**config.mk**
```make
export PLATFORM = asap7
export DESIGN_NAME = oclib_reset_sequencer
export DESIGN_NICKNAME = d
export VERILOG_FILES = /design/src/rtl/oclib_reset_sequencer.sv
export SDC_FILE = /design/constraint.sdc
export NUM_CORES = 1
export LEC_CHECK = 0
export BUFFER_PORTS_ARGS = -buffer_cell BUFx2_ASAP7_75t_R
export CAP_MARGIN = 10
export CORE_MARGIN = 1
export CORE_UTILIZATION = 40
export CORNER = WC
export CTS_CLUSTER_DIAMETER = 8
export DETAILED_ROUTE_END_ITERATION = 16
export SYNTH_ARGS = -nofsm -noshare
export SYNTH_HDL_FRONTEND = slang
export SYNTH_SLANG_ARGS = --single-unit
```
**constraint.sdc**
```tcl
# times in ps, capacitances in fF
create_clock -name clock -period 470 [get_ports clock]
set_clock_uncertainty 15 [all_clocks]
set_input_delay 23.5 -clock clock [delete_from_list [all_inputs] [get_ports clock]]
set_output_delay 23.5 -clock clock [all_outputs]
set_load 1 [all_outputs]
```
**src/rtl/oclib_reset_sequencer.sv**
```systemverilog
// oclib_reset_sequencer
// Asserts a set of downstream reset domains together, holds them for
// HoldCycles, then releases them one by one (domain 0 first) with
// StaggerCycles between releases. resetN is asserted asynchronously and
// deasserted through a SyncCycles-deep synchronizer. softReset restarts
// the whole sequence.
//
// Optional build macro: OCLIB_RESET_SEQ_ACK_EN
//   Adds readyIn/error. Each stagger interval starts only after the
//   previous domain reports ready. A domain that stays silent for 256
//   cycles raises a sticky error and sequencing carries on regardless.

module oclib_reset_sequencer #(
    parameter int NumDomains    = 4,
    parameter int HoldCycles    = 16,
    parameter int StaggerCycles = 8,
    parameter int SyncCycles    = 3
) (
    input  logic                  clock,
    input  logic                  resetN,
    input  logic                  softReset,
`ifdef OCLIB_RESET_SEQ_ACK_EN
    input  logic [NumDomains-1:0] readyIn,
    output logic                  error,
`endif
    output logic [NumDomains-1:0] resetOut,
    output logic                  busy,
    output logic                  done
);

    localparam int MaxCount = (HoldCycles > StaggerCycles) ? HoldCycles : StaggerCycles;
    localparam int CntW     = $clog2(MaxCount + 1);
    localparam int IdxW     = $clog2(NumDomains + 1);

    localparam logic [CntW-1:0] HoldLast = CntW'(HoldCycles - 1);
    localparam logic [CntW-1:0] StagLast = CntW'((StaggerCycles > 0) ? StaggerCycles - 1 : 0);

`ifdef OCLIB_RESET_SEQ_ACK_EN
    localparam logic [IdxW-1:0] AllIdx      = IdxW'(NumDomains);
    localparam logic [7:0]      TimeoutLast = 8'd255;
`else
    localparam logic [IdxW-1:0] LastIdx = IdxW'(NumDomains - 1);
`endif

    localparam logic [1:0] StAssert  = 2'd0;
    localparam logic [1:0] StHold    = 2'd1;
    localparam logic [1:0] StRelease = 2'd2;
    localparam logic [1:0] StDone    = 2'd3;

    logic [SyncCycles-1:0] r_sync;
    logic                  w_intReset;

    logic [1:0]            r_state;
    logic [1:0]            w_state;
    logic [CntW-1:0]       r_count;
    logic [CntW-1:0]       w_count;
    logic [IdxW-1:0]       r_index;
    logic [IdxW-1:0]       w_index;
    logic [NumDomains-1:0] r_resetOut;
    logic [NumDomains-1:0] w_resetOut;
    logic                  r_busy;
    logic                  r_done;
    logic                  w_done;

`ifdef OCLIB_RESET_SEQ_ACK_EN
    logic                  r_waitAck;
    logic                  w_waitAck;
    logic [7:0]            r_timeout;
    logic [7:0]            w_timeout;
    logic                  r_error;
    logic                  w_error;
    logic                  w_ackSel;
`endif

    // Release synchronizer: shifts ones in after resetN rises so the FSM
    // only leaves reset on a clean clock-aligned edge.
    always_ff @(posedge clock or negedge resetN) begin
        if (!resetN) begin
            r_sync <= '0;
        end else begin
            r_sync <= {r_sync[SyncCycles-2:0], 1'b1};
        end
    end

    assign w_intReset = ~r_sync[SyncCycles-1];

`ifdef OCLIB_RESET_SEQ_ACK_EN
    // Select the ready flag of the domain most recently released (index-1).
    always_comb begin
        w_ackSel = 1'b0;
        for (int i = 0; i < NumDomains; i++) begin
            if (r_index == IdxW'(i + 1)) begin
                w_ackSel = readyIn[i];
            end
        end
    end
`endif

    // Next-state logic; soft reset and the internal reset beat every
    // counter expiry, and every state change clears the counter.
    always_comb begin
        w_state    = r_state;
        w_count    = r_count;
        w_index    = r_index;
        w_resetOut = r_resetOut;
        w_done     = r_done;
`ifdef OCLIB_RESET_SEQ_ACK_EN
        w_waitAck  = r_waitAck;
        w_timeout  = r_timeout;
        w_error    = r_error;
`endif
        if (w_intReset || softReset) begin
            w_state    = StAssert;
            w_count    = '0;
            w_index    = '0;
            w_resetOut = '1;
            w_done     = 1'b0;
`ifdef OCLIB_RESET_SEQ_ACK_EN
            w_waitAck  = 1'b0;
            w_timeout  = '0;
            w_error    = 1'b0;
`endif
        end else begin
            case (r_state)
                StAssert: begin
                    w_state = StHold;
                    w_count = '0;
                end
                StHold: begin
                    if (r_count == HoldLast) begin
                        w_count = '0;
                        if (StaggerCycles == 0) begin
                            w_resetOut = '0;
                            w_index    = IdxW'(NumDomains);
                        end else begin
                            w_resetOut[0] = 1'b0;
                            w_index       = IdxW'(1);
                        end
`ifdef OCLIB_RESET_SEQ_ACK_EN
                        w_state   = StRelease;
                        w_waitAck = 1'b1;
                        w_timeout = '0;
`else
                        if ((StaggerCycles == 0) || (NumDomains == 1)) begin
                            w_state = StDone;
                        end else begin
                            w_state = StRelease;
                        end
`endif
                    end else begin
                        w_count = r_count + CntW'(1);
                    end
                end
                StRelease: begin
`ifdef OCLIB_RESET_SEQ_ACK_EN
                    if (r_waitAck) begin
                        if (w_ackSel || (r_timeout == TimeoutLast)) begin
                            if (!w_ackSel) begin
                                w_error = 1'b1;
                            end
                            w_waitAck = 1'b0;
                            w_timeout = '0;
                            w_count   = '0;
                            if (r_index == AllIdx) begin
                                w_state = StDone;
                            end
                        end else begin
                            w_timeout = r_timeout + 8'd1;
                        end
                    end else if (r_count == StagLast) begin
                        for (int i = 0; i < NumDomains; i++) begin
                            if (r_index == IdxW'(i)) begin
                                w_resetOut[i] = 1'b0;
                            end
                        end
                        w_index   = r_index + IdxW'(1);
                        w_count   = '0;
                        w_waitAck = 1'b1;
                        w_timeout = '0;
                    end else begin
                        w_count = r_count + CntW'(1);
                    end
`else
                    if (r_count == StagLast) begin
                        for (int i = 0; i < NumDomains; i++) begin
                            if (r_index == IdxW'(i)) begin
                                w_resetOut[i] = 1'b0;
                            end
                        end
                        w_index = r_index + IdxW'(1);
                        w_count = '0;
                        if (r_index == LastIdx) begin
                            w_state = StDone;
                        end
                    end else begin
                        w_count = r_count + CntW'(1);
                    end
`endif
                end
                StDone: begin
                    w_resetOut = '0;
                    w_done     = 1'b1;
                end
                default: begin
                    w_state = StAssert;
                end
            endcase
        end
    end

    // State and output registers; resetN forces every domain into reset
    // immediately without waiting for a clock.
    always_ff @(posedge clock or negedge resetN) begin
        if (!resetN) begin
            r_state    <= StAssert;
            r_count    <= '0;
            r_index    <= '0;
            r_resetOut <= '1;
            r_busy     <= 1'b1;
            r_done     <= 1'b0;
`ifdef OCLIB_RESET_SEQ_ACK_EN
            r_waitAck  <= 1'b0;
            r_timeout  <= '0;
            r_error    <= 1'b0;
`endif
        end else begin
            r_state    <= w_state;
            r_count    <= w_count;
            r_index    <= w_index;
            r_resetOut <= w_resetOut;
            r_busy     <= |w_resetOut;
            r_done     <= w_done;
`ifdef OCLIB_RESET_SEQ_ACK_EN
            r_waitAck  <= w_waitAck;
            r_timeout  <= w_timeout;
            r_error    <= w_error;
`endif
        end
    end

    assign resetOut = r_resetOut;
    assign busy     = r_busy;
    assign done     = r_done;
`ifdef OCLIB_RESET_SEQ_ACK_EN
    assign error    = r_error;
`endif

endmodule
```
# Word-level counts from Yosys, hierarchy flattened
# Index checks and enable logic that the tools add are counted.
# word_totals
reg_bits	19
inputBits	3
out_inout_bits	6
word_cells	54
# classes
add_sub_neg	2
eq_ne	11
n_mux	24
bitwise_logic	1
reduce_logical	9
# ops
operator	count
$mux W5	3
$pmux W5 S3	1
$pmux W3 S2	2
$mux W3	3
$ne A3 B3 Y1 const B	3
$mux W2	4
$mux W4	2
$mux W1	7
$eq A3 B2 Y1 const B	2
$pmux W2 S3	1
$add A5 B1 Y5 const B	1
$eq A5 B3 Y1 const B	1
$eq A5 B4 Y1 const B	1
$eq A2 B2 Y1 const B	2
$reduce_and A4 Y1	1
$reduce_bool A4 Y1	1
$reduce_or A4 Y1	1
$add A3 B1 Y3 const B	1
$eq A3 B1 Y1 const B	1
$logic_not A3 Y1	1
$pmux W1 S3	1
$reduce_and A3 Y1	1
$reduce_bool A3 Y1	1
$eq A2 B1 Y1 const B	1
other kinds (4)	4

# Logic depth before layout (Yosys ltp)
# Gate-level depths: netlist of run 1.
# logic_depth
ltp_word	6
depth_mapped	8
ltp_nobuf	5

# Least setup slack after synthesis of run 1
# Ideal clock, no wire load.
# synth_path
path_kind	register to register
startpoint	register r_count[0]
endpoint	register r_state[0]
setup_time_ps	32.5
t_arrival_ps	343.4
required_time_ps	422.5
slack_ps	79.2
stages_incl_launch_ff	7
path_buffers	1
period_less_slack_ps	390.8
cell_sequence	DFFASRHQNx1 -> NOR2x1 -> AND3x1 -> OA211x2 -> AO21x1 -> OA211x2 -> BUFx6f
# synth_between
elab_chain_len	3
word_cells_on_any_way	5
cone_classes	4 x eq/ne; 1 x reduce/logical
# synth_rtl
element	line	rtl
from (decl)	55	logic [CntW-1:0] r_count;
from (signal assigned)	228	r_count <= w_count;
$eq A5 B3 Y1 / $eq A5 B4 Y1 (equally long branches)	184, 130	
$ne A3 B3 Y1 (no source line)	--	
$reduce_and A4 Y1 (no source line) *	--	
to (signal assigned)	215	r_state <= StAssert;
to (signal assigned)	227	r_state <= w_state;
to (decl)	53	logic [1:0] r_state;
# Every way passes the cells marked *; elsewhere a longest branch is shown, timed or not.
# A chain may end at the register's enable or synchronous reset.

# Final worst setup path of run 1
# layout_path
startpoint	register r_state[0]
endpoint	register r_count[3]
# layout_between
elab_chain_len	3
word_cells_on_any_way	6
cone_classes	2 x eq/ne; 2 x mux; 2 x reduce/logical
# layout_rtl
element	line	rtl
$eq A2 B2 Y1, or another cell as far along	124	case (r_state)
$pmux W5 S3	124	
$mux W5	112	if (w_intReset || softReset) begin
# Parallel ways exist; a longest one is shown, timed or not.

==> flow_summary_export.csv, run 1 <==
group,metric,value,unit
worst_setup_path,crit_end,"r_count[3]",
placed_design,dp_cells,180,
timing,rsz0062_at_grt,"no",
worst_setup_path,endpoint_kind,"flip-flop",
final_layout,fillers,189,
placed_design,place_area,18.2,um2
timing,fin_ws,67.2,ps
final_layout,nNetsFinal,148,
cts,cts_root_buf,"BUFx2",
timing,timing.fmax,2480,MHz
detailed_routing,ant_nets,0,
die,die_w,8.27,um
worst_setup_path,r2r_slack,67,ps
yosys,ys_types,25,
final_layout,finalNonFillerCells,188,
die,num_rows,22,
yosys,synth_area,15.7,um2
cts,cts_tree,"built",
timing,tns,0,ps
hold_path,min-delay-path-class,"input port to flip-flop",
yosys,synthFlopType,"DFFASRHQNx1",
detailed_routing,drtIter0Drc,2,
worst_setup_path,worstPathRequired,500,ps
power_and_ir_drop,powerDensity,2920,nW/um2
cts,cts_max_level,1,
die,die_y,8.27,um
final_layout,final_common_cell,"TIEHIx1",
worst_setup_path,rr_startpoint,"r_state[0]",
timing,maxSlewHeadroom,56.0,%
cts,clock_latency,68,ps
yosys,synthCells,110,
final_layout,area_growth,19.9,%
global_routing,grt_pass1_wl,460,um
die,core,36.9,um2
global_routing,grt_max_degree,20,
worst_setup_path,cp-startpoint,"r_state[0]",
die,start_util,42.6,%
yosys,synth-seq-cells,19,
cts,hold_buffers,4,
detailed_routing,wl_per_cell,1.46,um
flow_run,cap_violations,0,
worst_setup_path,worstSetupStartpointType,"flip-flop",
cts,cts_buffer_depth,2,
final_layout,final_core_util,51.1,%
worst_setup_path,worst_r2r_endpoint,"r_count[3]",
placed_design,post-place-ws,71.1,ps
power_and_ir_drop,ir_drop,1100,uV
timing,tightest_slew,141,ps
die,die_area,68.4,um2
cts,path_clk_slew,53,ps
global_routing,gr-usage-all-layers,5.31,%
die,io_pins,9,
placed_design,dpl.hpwl,206,um
timing,fin_crit_sh,85.7,%
final_layout,final_cell_area,18.9,um2
detailed_routing,wl_m4,20,um
detailed_routing,route.detailed.vias_per_inst,5.70,
timing,hold_violations,0,
final_layout,layout_common_cells,"20 x TIEHIx1, 19 x DFFASRHQNx1, 17 x BUFx2, 15 x INVx1, 9 x OA21x2",
cts,cts_made_buffers,3,
detailed_routing,drt-total-wl,274,um
timing,maxSlewViolCount,0,
worst_setup_path,rr_worst_depth,5,
power_and_ir_drop,power.leakage,187,nW
global_routing,grt.overflow.total,0,
detailed_routing,m2_length,106,um
cts,cts_resized,0,
yosys,ys_seq_area_share,45.8,%
detailed_routing,first_pass_iters,2,
worst_setup_path,crit_arrival,433,ps
placed_design,io_buffers,8,
detailed_routing,wl_m3,142,um
placed_design,gp_congestion,0.467,
worst_setup_path,critPathKind,"flip-flop to flip-flop",
final_layout,diodes,0,
detailed_routing,drc,0,
timing,period_minus_slack,403,ps
timing,setup_violations,0,
cts,cts_sinks,19,
detailed_routing,vias,1071,
cts,cts_setup_buffers,0,
global_routing,first_global_vias,1026,
yosys,yosysWarnings,1,
outcome,status,"completed",
yosys,async_flop_share,100,%
final_layout,final_layout_size_suffix_gt1_share,31.9,%
yosys,synth_area_per_cell,0.143,um2
worst_setup_path,critPathMaxFanout,7,
==> power breakdown <==
group | switching, mW | internal (mW) | total (mW)
clock network | 0.0118 | 0.0121 | 0.0239
logic | 0.00325 | 0.00181 | 0.00519
registers | 0.000490 | 0.0256 | 0.0261
total | 0.0155 | 0.0395 | 0.0552
==> state kept, by name, summed over array words and instances, names as in the netlist <==
signal,count
resetOut,4
r_sync,3
done,1
busy,1
r_state,2
r_count,5
r_index,3
==> cell families after synthesis <==
| family | synth area share [%] |
|---|---|
| other | 0.278 |
| AND/OR/NAND/NOR | 23.5 |
| AO/OA/AOI/OAI | 18.6 |
| buffers and inverters | 7.88 |
| flip-flops | 45.8 |
| adder cells (fa/ha/maj) | 0.834 |
| XOR/XNOR | 3.06 |
==> worst max-delay path: stages, from the launching register on <==
cell and delay (ps):
DFFASRHQNx1 133, BUFx3 55, OR3x1 48, OA211x2 63, MAJx2 46, AOI211x1 20
==> stage by stage <==
step	power [mW]	hold slack, ps
global placement	0.0316	37.5
detailed placement	0.0317	39.1
floorplan	0.0304	-34.3
global route	0.0570	12.3
finish	0.0552	11.4
CTS	0.0559	10.4
==> worst min path at each step <==
stage / startpoint / to / depth (start not counted)
after floorplan: resetN / busy / 0
after global placement: resetN / r_index[2] / 1
after detailed placement: resetN / r_index[2] / 1
after CTS: softReset / r_index[0] / 4
after global routing: softReset / r_index[0] / 4
final: softReset / r_index[0] / 4
==> cell usage after synthesis (all sizes together), types with 4 or more instances <==
cell,count,share of area (%)
AND2,6,3.3
AND3,7,3.9
AND4,5,3.2
AO21,8,4.4
AOI211,4,4.4
BUF,4,3.2
DFFASRHQN,19,46
INV,16,4.6
NOR2,6,3.3
OA21,9,5.8
OR2,5,2.8
OR3,5,2.8
==> final cells by class <==
cell class	instances	area, um2	share of cell area (%)
multi-input cells	70	7.25	38.4
flip-flops and latches	19	7.20	38.2
well taps	44	1.28	6.80
repair buffers	15	1.11	5.87
tie cells	20	0.875	4.64
inverters	16	0.729	3.86
clock buffers	4	0.423	2.24
==> layer usage <==
metal | GRT usage, % | share of wire, %
M2 | 11.6 | 39
M3 | 11.3 | 52
M4 | 1.60 | 7.3
M5 | 1.16 | 1.8
M6 | 0 | 0
M7 | 0 | 0
Power figures use the tool's default switching activity.
==> run 2: changes to the inputs <==
clock period = 350 ps   (was 470 ps; I/O delays follow)
==> flow_summary_export.csv, run 2 (synthesis gave the netlist of run 1 again) <==
group,metric,value,unit
power_and_ir_drop,ir_drop,1250,uV
final_layout,final_common_cell,"BUFx2",
timing,fin_ws,-13.6,ps
detailed_routing,drt-total-wl,300,um
placed_design,dp_cells,199,
outcome,status,"complete, but fails checks",
cts,cts_buffer_depth,2,
timing,timing.fmax,2750,MHz
global_routing,grt_max_degree,20,
final_layout,largest_reg_flops,5,
final_layout,nNetsFinal,172,
global_routing,first_global_vias,1106,
final_layout,finalNonFillerCells,212,
flow_run,cap_violations,0,
die,die_w,8.27,um
timing,fin_crit_sh,104,%
detailed_routing,wl_m4,19,um
power_and_ir_drop,powerDensity,3590,nW/um2
worst_setup_path,crit_arrival,416,ps
final_layout,layout_common_cells,"34 x BUFx2, 20 x TIEHIx1, 19 x DFFASRHQNx1, 14 x INVx1, 9 x OA21x2",
detailed_routing,ant_nets,0,
cts,cts_made_buffers,3,
power_and_ir_drop,power.leakage,244,nW
final_layout,area_growth,34.1,%
die,start_util,42.6,%
global_routing,gr-usage-all-layers,5.88,%
die,core,36.9,um2
worst_setup_path,endpoint_kind,"flip-flop",
placed_design,place_area,19.7,um2
worst_setup_path,critPathKind,"flip-flop to flip-flop",
die,die_y,8.27,um
worst_setup_path,critPathMaxFanout,3,
cts,clock_latency,68,ps
timing,maxSlewHeadroom,56.4,%
worst_setup_path,worstPathRequired,403,ps
detailed_routing,first_pass_iters,2,
cts,cts_root_buf,"BUFx2",
global_routing,grt.overflow.total,0,
die,num_rows,22,
detailed_routing,m2_length,120,um
final_layout,final_cell_area,21.1,um2
die,die_area,68.4,um2
detailed_routing,route.detailed.vias_per_inst,5.54,
placed_design,io_buffers,8,
final_layout,diodes,0,
cts,cts_sinks,19,
global_routing,grt_pass1_wl,498,um
timing,period_minus_slack,364,ps
cts,cts_tree,"built",
hold_path,min_path_cells,4,
final_layout,final_layout_size_suffix_gt1_share,44.6,%
timing,maxSlewViolCount,0,
detailed_routing,wl_per_cell,1.42,um
detailed_routing,vias,1175,
final_layout,regMostFlops,"r_count",
timing,rsz0062_at_grt,"yes",
detailed_routing,drc,0,
cts,cts_max_level,1,
hold_path,min-delay-path-class,"input port to flip-flop",
detailed_routing,wl_m3,153,um
cts,path_clk_slew,52,ps
die,io_pins,9,
placed_design,gp_congestion,0.496,
timing,tightest_slew,140,ps
worst_setup_path,worstSetupStartpointType,"flip-flop",
outcome,violations,"negative setup slack",
timing,setup_violations,5,
detailed_routing,drtIter0Drc,31,
worst_setup_path,rr_worst_depth,6,
placed_design,dpl.hpwl,228,um
timing,hold_violations,0,
[run 2: worst paths after layout]
check / slack, ps / endpoint / startpoint
worst min register to register: 53 / r_sync[1] / r_sync[0]
worst max register to register: -14 / r_index[1] / r_state[1]
max in group asynchronous: 230 / resetOut[0] / resetN
min in group asynchronous: 11 / r_index[0] / resetN
worst min-delay path: 9 / r_index[0] / softReset
worst max-delay path: -14 / r_index[1] / r_state[1]
[run 2: critical path, stage by stage, from the launching register on]
cell	delay [ps]
DFFASRHQNx1	120
BUFx3	45
BUFx6f	26
OR3x1	40
AO21x1	42
OA21x2	40
OA21x2	35
[run 2: area by class of cell]
cell class | count | area [um2]
Clock buffer | 4 | 0.423
Fill cell | 186 | 15.8
Inverter | 16 | 0.744
Multi-Input combinational cell | 70 | 7.49
Sequential cell | 19 | 7.20
Tap cell | 44 | 1.28
Tie cell | 20 | 0.875
Timing Repair Buffer | 39 | 3.08
[run 2: stage by stage]
stage	setup WS (ps)	TNS (ps)	utilization [%]	hold slack (ps)	power, mW
after floorplan	-40.8	-131	-	-40.3	0.0408
after global placement	-8.61	-24.9	53.5	31.6	0.0433
after detailed placement	-12.8	-36.4	53.5	32.5	0.0433
after CTS	-13.6	-51.0	56.0	3.75	0.0761
after global routing	-20.0	-100	57.2	8.74	0.0787
final	-13.6	-47.9	57.2	9.48	0.0757
[run 2: routing by layer]
metal	global-route usage [%]	up-vias	share of wire, %
M2	13.5	645	40
M6	0	0	0
M4	1.47	8	6.3
M1	-	468	-
M7	0	-	0
M3	11.7	54	51
M5	1.93	0	2.3
[run 2: power breakdown]
part	total, mW	internal [mW]	switching, mW
logic	0.00876	0.00349	0.00507
clock network	0.0321	0.0163	0.0158
registers	0.0348	0.0343	0.000415
[run 2: timing repair]
action	CTS	global route
hold buffers	4	0
endpoints found under the hold margin	21	0
gates cloned	0	0
setup buffers	1	4
endpoints found under the setup margin	8	12
pin swaps	7	7
resized for setup	4	4
